`src/rtl/cpu_branch_pkg.sv`:
```
// ----------------------------------------------------------------------------
// cpu_branch_pkg
// Shared encodings for the execute-stage branch path: branch opcodes, compare
// flag values and flag bit positions, plus the branch unit's FSM state type.
// ----------------------------------------------------------------------------
package cpu_branch_pkg;

    typedef enum logic [2:0] {
        BR_B    = 3'd0,
        BR_BEQ  = 3'd1,
        BR_BGT  = 3'd2,
        BR_BLT  = 3'd3,
        BR_CALL = 3'd4,
        BR_RET  = 3'd5
    } br_op_e;

    // Compare flags are {gt,eq}
    localparam logic [1:0] FLAG_LT = 2'b00;
    localparam logic [1:0] FLAG_EQ = 2'b01;
    localparam logic [1:0] FLAG_GT = 2'b10;

    localparam int FLAG_EQ_BIT = 0;
    localparam int FLAG_GT_BIT = 1;

    typedef enum logic {
        ST_IDLE  = 1'b0,
        ST_FLUSH = 1'b1
    } bru_state_e;

endpackage

```
`src/rtl/branch_ras.sv`:
```
// ----------------------------------------------------------------------------
// branch_ras
// Return-address stack built as a circular buffer. A push onto a full stack
// overwrites the oldest entry and the occupancy saturates at RAS_DEPTH.
// Ports:
//   clk, rst          clock, asynchronous active-high reset
//   push, push_data   write a new return address on top
//   pop               discard the top entry (ignored when empty)
//   pop_data          current top entry (combinational, undefined when empty)
//   empty, full       occupancy status
// ----------------------------------------------------------------------------
module branch_ras #(
    parameter int PC_W      = 16,
    parameter int RAS_DEPTH = 4
) (
    input  logic            clk,
    input  logic            rst,
    input  logic            push,
    input  logic            pop,
    input  logic [PC_W-1:0] push_data,
    output logic [PC_W-1:0] pop_data,
    output logic            empty,
    output logic            full
);

    localparam int PTR_W = $clog2(RAS_DEPTH);
    localparam int CNT_W = PTR_W + 1;

    logic [PC_W-1:0]  r_mem [RAS_DEPTH];
    logic [PTR_W-1:0] r_top_ptr;   // next slot to write
    logic [CNT_W-1:0] r_count;
    logic [PTR_W-1:0] w_rd_ptr;

    assign w_rd_ptr = r_top_ptr - PTR_W'(1);
    assign pop_data = r_mem[w_rd_ptr];
    assign empty    = (r_count == '0);
    assign full     = (r_count == CNT_W'(RAS_DEPTH));

    // When full, r_top_ptr already points at the oldest entry, so a plain
    // write there implements overwrite-oldest.
    always_ff @(posedge clk or posedge rst) begin
        if (rst) begin
            r_top_ptr <= '0;
            r_count   <= '0;
        end else if (push) begin
            r_top_ptr <= r_top_ptr + PTR_W'(1);
            if (!full) begin
                r_count <= r_count + CNT_W'(1);
            end
        end else if (pop && !empty) begin
            r_top_ptr <= w_rd_ptr;
            r_count   <= r_count - CNT_W'(1);
        end
    end

    always_ff @(posedge clk) begin
        if (push) begin
            r_mem[r_top_ptr] <= push_data;
        end
    end

endmodule

```
`src/rtl/branch_resolve_unit.sv`:
```
// ----------------------------------------------------------------------------
// branch_resolve_unit
// Holds the architectural compare flags and resolves conditional branches,
// calls and returns against them. A taken branch produces a one-cycle
// registered redirect and holds flush for FLUSH_CYCLES cycles, during which
// no new branch is accepted.
// Ports:
//   clk, rst                      clock, asynchronous active-high reset
//   flags_wr_en, flags_wr_data    flag write from the ALU compare ({gt,eq})
//   br_valid, br_ready            branch issue handshake
//   br_op, br_pc, br_offset       branch opcode, its PC, two's-complement offset
//   redirect_valid, redirect_pc   one-cycle fetch redirect
//   flush                         kill younger instructions
//   flags_q                       current flags register
//   ras_empty, ras_full, ras_err  return stack status, RET-on-empty pulse
// ----------------------------------------------------------------------------
module branch_resolve_unit
    import cpu_branch_pkg::*;
#(
    parameter int PC_W         = 16,
    parameter int FLUSH_CYCLES = 2,
    parameter int RAS_DEPTH    = 4
) (
    input  logic            clk,
    input  logic            rst,
    input  logic            flags_wr_en,
    input  logic [1:0]      flags_wr_data,
    input  logic            br_valid,
    output logic            br_ready,
    input  logic [2:0]      br_op,
    input  logic [PC_W-1:0] br_pc,
    input  logic [PC_W-1:0] br_offset,
    output logic            redirect_valid,
    output logic [PC_W-1:0] redirect_pc,
    output logic            flush,
    output logic [1:0]      flags_q,
    output logic            ras_empty,
    output logic            ras_full,
    output logic            ras_err
);

    localparam int CNT_W = 4;

    bru_state_e       r_state, w_state_nxt;
    logic [CNT_W-1:0] r_cnt, w_cnt_nxt;
    logic [1:0]       r_flags;
    logic             r_redirect_valid;
    logic [PC_W-1:0]  r_redirect_pc;
    logic             r_ras_err;

    logic [1:0]       w_flags_eff;
    logic             w_accept;
    logic             w_taken;
    logic             w_ret_err;
    logic             w_push;
    logic             w_pop;
    logic [PC_W-1:0]  w_target;
    logic [PC_W-1:0]  w_ret_addr;
    logic [PC_W-1:0]  w_ras_top;
    logic             w_ras_empty;
    logic             w_ras_full;

    // Same-cycle flag write is forwarded to the condition check
    assign w_flags_eff = flags_wr_en ? flags_wr_data : r_flags;
    assign w_accept    = br_valid && br_ready;
    assign w_ret_addr  = br_pc + PC_W'(1);

    always_comb begin
        w_taken   = 1'b0;
        w_ret_err = 1'b0;
        w_push    = 1'b0;
        w_pop     = 1'b0;
        w_target  = br_pc + br_offset;   // wraps modulo 2^PC_W
        if (w_accept) begin
            case (br_op)
                BR_B:    w_taken = 1'b1;
                BR_BEQ:  w_taken = (w_flags_eff == FLAG_EQ);
                BR_BGT:  w_taken = (w_flags_eff == FLAG_GT);
                BR_BLT:  w_taken = (w_flags_eff == FLAG_LT);
                BR_CALL: begin
                    w_taken = 1'b1;
                    w_push  = 1'b1;
                end
                BR_RET: begin
                    w_taken = 1'b1;
                    if (w_ras_empty) begin
                        w_target  = '0;
                        w_ret_err = 1'b1;
                    end else begin
                        w_target  = w_ras_top;
                        w_pop     = 1'b1;
                    end
                end
                default: w_taken = 1'b0;
            endcase
        end
    end

    branch_ras #(
        .PC_W      (PC_W),
        .RAS_DEPTH (RAS_DEPTH)
    ) u_ras (
        .clk       (clk),
        .rst       (rst),
        .push      (w_push),
        .pop       (w_pop),
        .push_data (w_ret_addr),
        .pop_data  (w_ras_top),
        .empty     (w_ras_empty),
        .full      (w_ras_full)
    );

    // Flush FSM: counter holds the flush cycles remaining including this one
    always_comb begin
        w_state_nxt = r_state;
        w_cnt_nxt   = r_cnt;
        case (r_state)
            ST_IDLE: begin
                if (w_accept && w_taken) begin
                    w_state_nxt = ST_FLUSH;
                    w_cnt_nxt   = CNT_W'(FLUSH_CYCLES);
                end
            end
            ST_FLUSH: begin
                if (r_cnt == CNT_W'(1)) begin
                    w_state_nxt = ST_IDLE;
                    w_cnt_nxt   = '0;
                end else begin
                    w_cnt_nxt   = r_cnt - CNT_W'(1);
                end
            end
            default: begin
                w_state_nxt = ST_IDLE;
                w_cnt_nxt   = '0;
            end
        endcase
    end

    always_ff @(posedge clk or posedge rst) begin
        if (rst) begin
            r_state          <= ST_IDLE;
            r_cnt            <= '0;
            r_flags          <= FLAG_LT;
            r_redirect_valid <= 1'b0;
            r_redirect_pc    <= '0;
            r_ras_err        <= 1'b0;
        end else begin
            r_state          <= w_state_nxt;
            r_cnt            <= w_cnt_nxt;
            r_redirect_valid <= w_taken;
            r_ras_err        <= w_ret_err;
            if (flags_wr_en) begin
                r_flags <= flags_wr_data;
            end
            if (w_taken) begin
                r_redirect_pc <= w_target;
            end
        end
    end

    assign br_ready       = (r_state == ST_IDLE);
    assign flush          = (r_state == ST_FLUSH);
    assign redirect_valid = r_redirect_valid;
    assign redirect_pc    = r_redirect_pc;
    assign flags_q        = r_flags;
    assign ras_empty      = w_ras_empty;
    assign ras_full       = w_ras_full;
    assign ras_err        = r_ras_err;

endmodule

```
`config.mk`:
```
export PLATFORM = asap7
export DESIGN_NAME = branch_resolve_unit
export DESIGN_NICKNAME = d
export VERILOG_FILES = /design/src/rtl/cpu_branch_pkg.sv /design/src/rtl/branch_ras.sv /design/src/rtl/branch_resolve_unit.sv
export SDC_FILE = /design/constraint.sdc
export NUM_CORES = 1
export LEC_CHECK = 0
export BUFFER_PORTS_ARGS = -buffer_cell BUFx4_ASAP7_75t_R
export CAP_MARGIN = 20
export CORE_UTILIZATION = 55
export CORNER = WC
export CTS_CLUSTER_DIAMETER = 5
export CTS_CLUSTER_SIZE = 14
export DETAILED_ROUTE_END_ITERATION = 8
export GPL_TIMING_DRIVEN = 0
export PLACE_DENSITY_LB_ADDON = 0.1
export SLEW_MARGIN = 30
export SYNTH_ARGS = -nofsm -noshare
export SYNTH_HDL_FRONTEND = slang
export SYNTH_SLANG_ARGS = --single-unit
```
`constraint.sdc`:
```
# times in ps, capacitances in fF
create_clock -name clk -period 620 [get_ports clk]
set_clock_uncertainty 15 [all_clocks]
set_input_delay 0 -clock clk [delete_from_list [all_inputs] [get_ports clk]]
set_output_delay 0 -clock clk [all_outputs]
set_load 0.5 [all_outputs]
```
==> qor.yml, run 1 <==
status: "completed"
finalHoldViolations: 0
setup.worst_path.class: "reg2reg"
drtIter0Drc: 122
synth_cell_types: 39
synth-seq-cells: 94
final_common_cell: "BUFx2"
setup_slack_ps: 52.1
core_area_um2: 150
worstReg2RegStart: "flush"
post-route-min-period_ps: 568
m3_length_um: 956
setup-tns-final_ps: 0
synthCells: 652
first_global_vias: 5930
areaGrowthSynthToFinish_pct: 19.8
synthFlopType: "DFFHQNx1"
numCtsBuffers: 9
maxCapViolations: 0
crit_required_ps: 682
setup_violations: 0
die_w_um: 14.4
cts_hold_buf: 52
nets: 849
cts_buffer_depth: 2
synth_area_um2: 84.9
routed_wl_mm: 1.90
grt_max_degree: 16
path_clk_slew_ps: 42
crit_path_start: "flush"
io_buffers: 59
ios: 65
path_max_fanout: 10
post_cts_resize_count: 0
wire_per_inst_um: 2.11
dieArea_um2: 208
ant_nets: 0
regToRegSetupSlack_ps: 52
powerDensity_mw_per_mm2: 6660
root_buffer: "BUFx4"
p_clk_share_pct: 15.8
p_sw_share_pct: 31.8
r2r_cells: 8
grt_pass1_wl_mm: 2.93
cp.arrival_ps: 630
vias_per_cell: 7.17
yosysSeqAreaShare_pct: 35.4
num_vias: 6463
drc_errors: 0
seqPwrFrac_pct: 39.0
wl_m2_um: 709
pre_cts_slack_ps: 58.9
finalCritPeriodShare_pct: 91.6
h-tree-depth: 3
irDropWorstVdd_v: 0.00181
postSynthAreaPerCell_um2: 0.130
synthArstFlopShare_pct: 31.9
worstMarginPinSlew_ps: 110
relSlewSlack_pct: 65.6
wl_m4_um: 174
antenna_cells: 0
drt-pass1-iter-count: 4
yosys_warnings: 1
place.gp.congestion: 0.541
rows: 45
p_leak_nw: 1160
start_util_pct: 56.5
final_cell_mix: "BUFx2, BUFx4, NAND2x1"
slew_viol_final: 0
cts_tree: "done"
switchingPower_mw: 0.215
worstSetupEndpointType: "flop"
grt_usage_pct: 11.2
hold_path_class: "in2reg"
drive_gt1_share_pct: 47.8
grt-ovfl-total: 0
hp-start: "br_offset[13]"
start_kind: "flop"
cellInternalPower_mw: 0.461
clock-sinks: 94
dieHeight_um: 14.4
fmax_mhz: 1760
hold_path_depth: 5
rsz0062_at_grt: "false"
dpl.hpwl_mm: 1.43
p_comb_share_pct: 45.2
insertion_delay_ps: 97
cts_setup_buffers: 0
-- cells in the mapped netlist (4+ instances only) --
library cell   n  area share, %
NAND2x1       67            6.9
INVx1         65            3.3
DFFHQNx1      64             22
OA21x2        57            6.9
AND2x2        49            5.1
OA211x2       39            5.4
AO21x1        33            3.4
AOI21x1       32            4.4
DFFASRHQNx1   30             13
BUFx2         25            2.1
AND3x1        24            2.5
XOR2x2        22            4.2
XNOR2x2       20            3.8
BUFx3         15            1.5
AO221x1       14            2.4
OAI21x1       13            1.8
OR2x2         13            1.3
NOR2x1        11            1.1
OR4x1         11            1.3
OR3x1          8           0.82
AND4x1         6           0.72
MAJx2          6           0.93
AND5x1         5           0.69
OA22x2         4           0.69
-- power by group through the flow --
stage               sequential [mW]  combinational [mW]  clock (mW)
floorplan                     0.266               0.237           0
global placement              0.269               0.295           0
detailed placement            0.270               0.300           0
CTS                           0.264               0.305       0.107
global route                  0.267               0.320       0.112
finish                        0.264               0.306       0.107
-- final timing paths --
kind	end
worst max register to register	u_ras.r_mem[2][7]
min in group asynchronous	redirect_valid
max in group asynchronous	u_ras.r_count[0]
worst max-delay path	u_ras.r_mem[2][7]
worst min register to register	u_ras.r_mem[1][9]
worst min-delay path	redirect_pc[15]
-- flip-flops by register name (all words and copies together), names as in the netlist --
| name | count |
|---|---|
| ras_err | 1 |
| flush | 1 |
| u_ras.r_count | 3 |
| redirect_pc | 16 |
| flags_q | 2 |
| u_ras.r_top_ptr | 2 |
| redirect_valid | 1 |
| r_cnt | 4 |
| u_ras.r_mem | 64 |
-- routing by layer --
| metal | global-route usage [%] | part of all wire, % |
|---|---|---|
| M7 | 0 | 0 |
| M6 | 0 | 0 |
| M5 | 3.57 | 3.3 |
| M4 | 2.24 | 9.1 |
| M3 | 23.3 | 50 |
| M2 | 25.0 | 37 |
-- per-stage QoR --
| stage | total power [mW] | cells | instance area [um^2] | hold slack, ps | util, % |
|---|---|---|---|---|---|
| after floorplan | 0.503 | 681 | 86.1 | 17.7 | - |
| after global placement | 0.565 | 830 | 94.8 | 57.4 | 63.1 |
| after detailed placement | 0.570 | 832 | 95.1 | 8.60 | 63.3 |
| after CTS | 0.677 | 900 | 102 | 0.441 | 67.6 |
| after global routing | 0.699 | 902 | 102 | 0.745 | 67.7 |
| final | 0.677 | 902 | 102 | 4.54 | 67.7 |
-- worst max-delay path: stages (launching register included) --
cell and delay [ps]:
DFFASRHQNx1 128, NAND2x1 46, OR4x1 68, BUFx3 44, INVx1 49, AND3x1 47, BUFx3 48, BUFx3 57
OA21x2 42
-- cells by family after synthesis --
group | after synthesis | share of synthesized area [%]
and+or+nand+nor | 201 | 21.8
buffers and inverters | 108 | 7.35
adders and majority gates | 7 | 1.17
other | 1 | 0.0515
DFF | 94 | 35.4
xor gates and xnor gates | 42 | 7.94
AOI/OAI and AO/OA | 199 | 26.3
-- cell type report --
type,instances,area (um^2)
fillers,788,48.6
multi-input cells,449,48.6
flip-flops and latches,94,30.0
repair buffers,115,10.2
plain buffers,41,3.28
inverters,67,2.97
well taps,90,2.62
clock buffers,15,2.30
tie cells,30,1.31
clock inverters,1,0.321
Note: power is estimated with default switching activity, not from simulation.
==> run 2: changes to the inputs <==
ABC_AREA = 1   (was default)
==> run 2 against run 1 <==
Worst setup slack improved by 87 ps. Non-clock buffer count rose by 2. Register-to-register slack improved by 87 ps. Combinational power fell by 2%. Utilization fell by 0.15 points. Clock power fell by 13%. Die area rose by 2.7%. Cell count rose by 9.1%. Count of clock-buffer cells in the layout fell by 3. Synthesized cell count rose by 9.2%. Global-route usage fell by 0.39 points. First-iteration DRC count fell by 22%. Critical endpoint is now u_ras.r_mem[0][10]. Largest power group unchanged.
==> qor.yml, run 2 <==
setup.worst_path.class: "reg2reg"
yosysSeqAreaShare_pct: 34.3  # -1.1 points
status: "completed"
dpl.hpwl_mm: 1.36  # -4.8%
synth_top_area_cell: "DFFHQNx1"
start_util_pct: 56.0  # -0.49 points
insertion_delay_ps: 97  # about the same
grt_pass1_wl_mm: 2.94  # +0.38%
areaGrowthSynthToFinish_pct: 20.5
routed_wl_mm: 1.80  # -5.5%
synthArstFlopShare_pct: 31.9  # unchanged
drc_errors: 0  # unchanged
worstSetupEndpointType: "flop"
final_cell_mix: "INVx1, NOR2x1, BUFx2"
post-synth-top-count-cell: "INVx1"
num_vias: 6383  # -1.2%
final_util_pct: 67.5  # -0.15 points
path_clk_slew_ps: 46  # +3 ps
grt_usage_pct: 10.8  # -0.39 points
drive_gt1_share_pct: 33.2  # -15 points
synth_top_area_share_pct: 21.3  # -0.66 points
start_kind: "flop"
grt_max_degree: 17  # +1
crit_required_ps: 681  # about the same
postSynthAreaPerCell_um2: 0.123  # -5.6%
dp.cells: 897  # +7.8%
first_global_vias: 6224  # +5.0%
ant_nets: 0  # unchanged
final_common_cell: "INVx1"
synth_commonest_cells: "INVx1, NOR2x1, DFFHQNx1"
synth-seq-cells: 94  # unchanged
ios: 65  # unchanged
drtIter0Drc: 95  # -22%
synthFlopType: "DFFHQNx1"
setup_violations: 0  # unchanged
worstMarginPinSlew_ps: 106  # -4.36 ps
io_buffers: 62  # +5.1%
multi_input_area_um2: 48.3  # -0.48%
finalNonFillerCells: 984  # +9.1%
cts_tree: "done"
rsz0062_at_grt: "false"
drt-pass1-iter-count: 5  # +1
powerDensity_mw_per_mm2: 6420  # -3.6%
antenna_cells: 0  # unchanged
irDropWorstVdd_v: 0.00181  # -0.23%
synth_cell_types: 42  # +7.7%
cts_setup_buffers: 0  # unchanged
nets: 929  # +9.4%
largest_reg_flops: 64  # unchanged
post-route-min-period_ps: 481  # -86.7 ps
fin_total_pwr_mw: 0.677  # about the same
finalHoldViolations: 0  # unchanged
dieHeight_um: 14.6  # +1.3%
die_w_um: 14.6  # +1.3%
regMostFlops: "u_ras.r_mem"
h-tree-depth: 3  # unchanged
p_leak_nw: 1150  # -0.60%
rows: 46  # +2.2%
fmax_mhz: 2080  # +18%
clock-sinks: 94  # unchanged
wire_per_inst_um: 1.83  # -13%
setup-tns-final_ps: 0  # unchanged
numCtsBuffers: 9  # unchanged
grt-ovfl-total: 0  # unchanged
synthCells: 712  # +9.2%
hold_path_class: "in2reg"
place.gp.congestion: 0.560  # +3.5%
maxCapViolations: 0  # unchanged
relSlewSlack_pct: 67.0  # +1.4 points
synth_area_um2: 87.5  # +3.1%
cts_buffer_depth: 2  # unchanged
dieArea_um2: 214  # +2.7%
vias_per_cell: 6.49  # -9.5%
yosys_warnings: 1  # unchanged
slew_viol_final: 0  # unchanged
cp.arrival_ps: 542  # -88 ps
core_area_um2: 156  # +4.0%
root_buffer: "BUFx4"
seqCellArea_um2: 30.0  # unchanged
synthTopCellsByArea: "DFFHQNx1, DFFASRHQNx1, NOR2x1, AOI21x1, INVx1"
fillers: 839  # +6.5%
path_max_fanout: 10  # unchanged
finalCritPeriodShare_pct: 77.6  # -14 points
-- run 2: cell count changes after synthesis, sizes merged, moves of 13 or more --
cell and delta:
OA211 -37, OA21 -34, OAI21 +14, BUF -18, NAND2 -26, AO22 +24
AO21 +20, NOR2 +76, INV +80, AOI21 +26, XNOR2 -13
-- run 2: kinds of logic (layout without fill, tap and decap cells) --
family,Yosys count,in the layout,synth area share [%]
XOR/XNOR,34,34,6.25
buffers and inverters,170,321,10.4
flip-flops,94,94,34.3
AO/OA/AOI/OAI,201,201,25.7
adder cells (fa/ha/maj),4,4,0.683
AND/OR/NAND/NOR,208,208,22.6
other,1,30,0.0500
-- run 2: final timing paths --
kind | start | to | slack, ps | cells after the start
worst max-delay path | flush | u_ras.r_mem[0][10] | 139 | 6
worst min-delay path | br_op[1] | redirect_pc[1] | 4 | 6
worst max register to register | flush | u_ras.r_mem[0][10] | 139 | 6
worst min register to register | redirect_pc[3] | redirect_pc[3] | 70 | 1
max in group asynchronous | rst | u_ras.r_top_ptr[1] | 437 | 9
min in group asynchronous | rst | redirect_pc[13] | 30 | 7
-- run 2: cell type report --
| class | instances | share of cell area (%) |
|---|---|---|
| Multi-Input combinational cell | 447 | 45.8 |
| Timing Repair Buffer | 135 | 11.2 |
| Sequential cell | 94 | 28.5 |
| Clock buffer | 12 | 1.51 |
| Clock inverter | 4 | 0.594 |
| Tap cell | 92 | 2.54 |
| Tie cell | 30 | 1.24 |
| Inverter | 147 | 6.25 |
| Buffer | 23 | 2.40 |
-- run 2: critical path, stage by stage, from the launching register on --
cell and delay, ps:
DFFASRHQNx1 134, AND3x1 54, AND3x1 62, BUFx3 58, AND2x4 44, BUFx3 49
AO21x1 39
-- run 2: timing repair --
action / in CTS / in global routing
gates resized for setup: 0 / 0
endpoints found under the hold margin: 110 / 0
hold buffers: 71 / 0
-- run 2: power by group --
group	switching (mW)	leakage (nW)	internal, mW
Clock	0.0516	35.5	0.0413
Sequential	0.0362	271	0.249
Combinational	0.142	846	0.156
-- run 2: stage by stage --
step | setup slack [ps] | cell area, um^2 | hold slack [ps]
after floorplan | 186 | 88.8 | -16.8
after global placement | 151 | 97.8 | 23.7
after detailed placement | 148 | 98.1 | 10.5
after CTS | 140 | 105 | 0.0782
after global routing | 124 | 105 | 0.00962
final | 139 | 105 | 4.31
-- run 2: per-layer routing --
metal	GRT usage, %	up-vias	wire (um)
M1	-	2567	-
M7	0	-	0
M2	24.6	3443	692
M3	22.4	315	890
M4	2.08	58	152
M5	3.04	0	64
M6	0	0	0
==> run 3: changes to the inputs <==
ABC_AREA = 0   (was 1)
CORE_UTILIZATION = 54   (was 55)
clock period = 440 ps   (was 620 ps; I/O delays follow)
==> run 3 against run 2 <==
Sequential cell count is the same. Worst setup slack lost 170 ps. Global-route usage grew 0.87 points. Largest power group unchanged. The run now ends with setup timing unresolved. Critical endpoint is now r_cnt[1].
==> qor.yml, run 3 (synthesized netlist as in run 1, its figures left out) <==
wl_m4_um: 198  # +30%
final_common_cell: "BUFx2"
hold_path_class: "in2reg"
grt_max_degree: 15  # -2
setup_slack_ps: -26.3  # -165 ps
worstMarginPinSlew_ps: 90.1  # -15.6 ps
io_buffers: 59  # -4.8%
multi_input_area_um2: 50.9  # +5.3%
h-tree-depth: 3  # unchanged
clock-sinks: 94  # unchanged
ios: 65  # unchanged
cts_buffer_depth: 2  # unchanged
crit_required_ps: 497  # -185 ps
grt_usage_pct: 11.6  # +0.87 points
finalHoldViolations: 0  # unchanged
dieArea_um2: 211  # -1.1%
path_clk_slew_ps: 42  # -3 ps
wl_m2_um: 716  # +3.5%
dpl.hpwl_mm: 1.46  # +7.3%
grt_pass1_wl_mm: 3.11  # +5.8%
antenna_cells: 0  # unchanged
dieHeight_um: 14.5  # -0.53%
setup.worst_path.class: "reg2reg"
p_leak_nw: 1460  # +27%
areaGrowthSynthToFinish_pct: 30.4
fillers: 743  # -11%
final_cell_mix: "BUFx2, BUFx4, DFFHQNx1"
dpl-instance-area_um2: 96.7  # -1.5%
final_util_pct: 71.4  # +3.9 points
cp.arrival_ps: 523  # -20 ps
crit_path_start: "flags_q[0]"
m3_length_mm: 1.08  # +21%
fmax_mhz: 2140  # +3.2%
largest_reg_flops: 64  # unchanged
seqPwrFrac_pct: 38.3  # -3.8 points
finalCritPeriodShare_pct: 106  # +28 points
p_sw_share_pct: 32.7  # -1.2 points
first_global_vias: 6360  # +2.2%
regToRegSetupSlack_ps: -26  # -165 ps
start_kind: "flop"
setup_violations: 45  # +45
post-route-min-period_ps: 466  # -14.9 ps
grt-ovfl-total: 0  # unchanged
status: "finished, violations left"
slew_viol_final: 0  # unchanged
relSlewSlack_pct: 71.8  # +4.9 points
die_w_um: 14.5  # -0.53%
root_buffer: "BUFx4"
path_max_fanout: 6  # -4
seqCellArea_um2: 30.0  # unchanged
violations: "setup timing"
regMostFlops: "u_ras.r_mem"
maxCapViolations: 0  # unchanged
cts_tree: "done"
vias_per_cell: 7.18  # +11%
drt-pass1-iter-count: 4  # -1
powerDensity_mw_per_mm2: 8850  # +38%
routed_wl_mm: 2.07  # +15%
start_util_pct: 54.8  # -1.2 points
num_vias: 6840  # +7.2%
insertion_delay_ps: 98  # about the same
switchingPower_mw: 0.321  # +40%
nets: 898  # -3.3%
numCtsBuffers: 9  # unchanged
wire_per_inst_um: 2.17  # +19%
p_clk_share_pct: 12.5  # -1.2 points
p_comb_share_pct: 49.3  # +5.2 points
rsz0062_at_grt: "true"
worstSetupEndpointType: "flop"
core_area_um2: 155  # -0.86%
irDropWorstVdd_v: 0.00303  # +68%
rows: 46  # unchanged
drc_errors: 0  # unchanged
fin_area_um2: 111  # +4.9%
worstReg2RegStart: "flags_q[0]"
drive_gt1_share_pct: 53.1  # +20 points
place.gp.congestion: 0.559  # about the same
drtIter0Drc: 175  # +84%
ant_nets: 0  # unchanged
hp-start: "br_pc[12]"
cellInternalPower_mw: 0.657  # +47%
[run 3: cell type report]
| cell class | instances | area share (%) |
|---|---|---|
| buffer | 38 | 4.43 |
| timing repair buffer | 167 | 14.5 |
| clock buffer | 13 | 1.42 |
| tie | 30 | 1.19 |
| multi-input combinational | 449 | 46.0 |
| clock inverter | 3 | 0.198 |
| tap | 92 | 2.42 |
| inverter | 67 | 2.79 |
| sequential | 94 | 27.1 |
[run 3: final timing paths]
kind	cells after the start	to
worst max-delay path	8	r_cnt[1]
worst min-delay path	4	u_ras.r_mem[0][12]
worst max register to register	8	r_cnt[1]
worst min register to register	1	u_ras.r_mem[1][13]
max in group asynchronous	9	u_ras.r_top_ptr[1]
min in group asynchronous	7	redirect_valid
[run 3: power by group through the flow]
stage	sequential (mW)	combinational (mW)	clock [mW]
finish	0.375	0.482	0.122
global route	0.379	0.503	0.128
CTS	0.371	0.457	0.122
detailed placement	0.382	0.433	0
floorplan	0.376	0.344	0
global placement	0.381	0.427	0
[run 3: metal layers]
| layer | up-vias | part of all wire (%) | track usage (%) |
|---|---|---|---|
| M1 | 2602 | - | - |
| M5 | 0 | 3.8 | 3.64 |
| M3 | 387 | 52 | 25.0 |
| M6 | 0 | 0 | 0 |
| M2 | 3784 | 35 | 25.3 |
| M7 | - | 0 | 0 |
| M4 | 67 | 9.6 | 2.33 |
[run 3: per-stage QoR]
stage	instances	TNS (ps)	power, mW	setup slack (ps)	hold WS (ps)
after floorplan	681	-126	0.720	-24.0	17.7
after global placement	832	-3153	0.808	-71.8	57.4
after detailed placement	834	-3224	0.816	-75.6	8.43
after CTS	926	-1178	0.950	-30.0	0.317
after global routing	953	-1157	1.01	-36.2	0.828
final	953	-482	0.979	-26.3	3.19
[run 3: worst max-delay path, cell delays in order (launching register included)]
cell and delay, ps:
DFFASRHQNx1 100, NOR2x1 35, OR3x1 53, OA21x2 42, OR3x2 73, INVx3 33
BUFx6f 34, OR3x1 23, OA21x2 31
[run 3: what timing repair did]
action / CTS / global route
gates resized for setup: 13 / 88
endpoints found under the hold margin: 98 / 0
pin swaps: 16 / 14
cloned: 2 / 7
endpoints found under the setup margin: 84 / 81
hold buffers: 55 / 0
setup buffers: 22 / 20
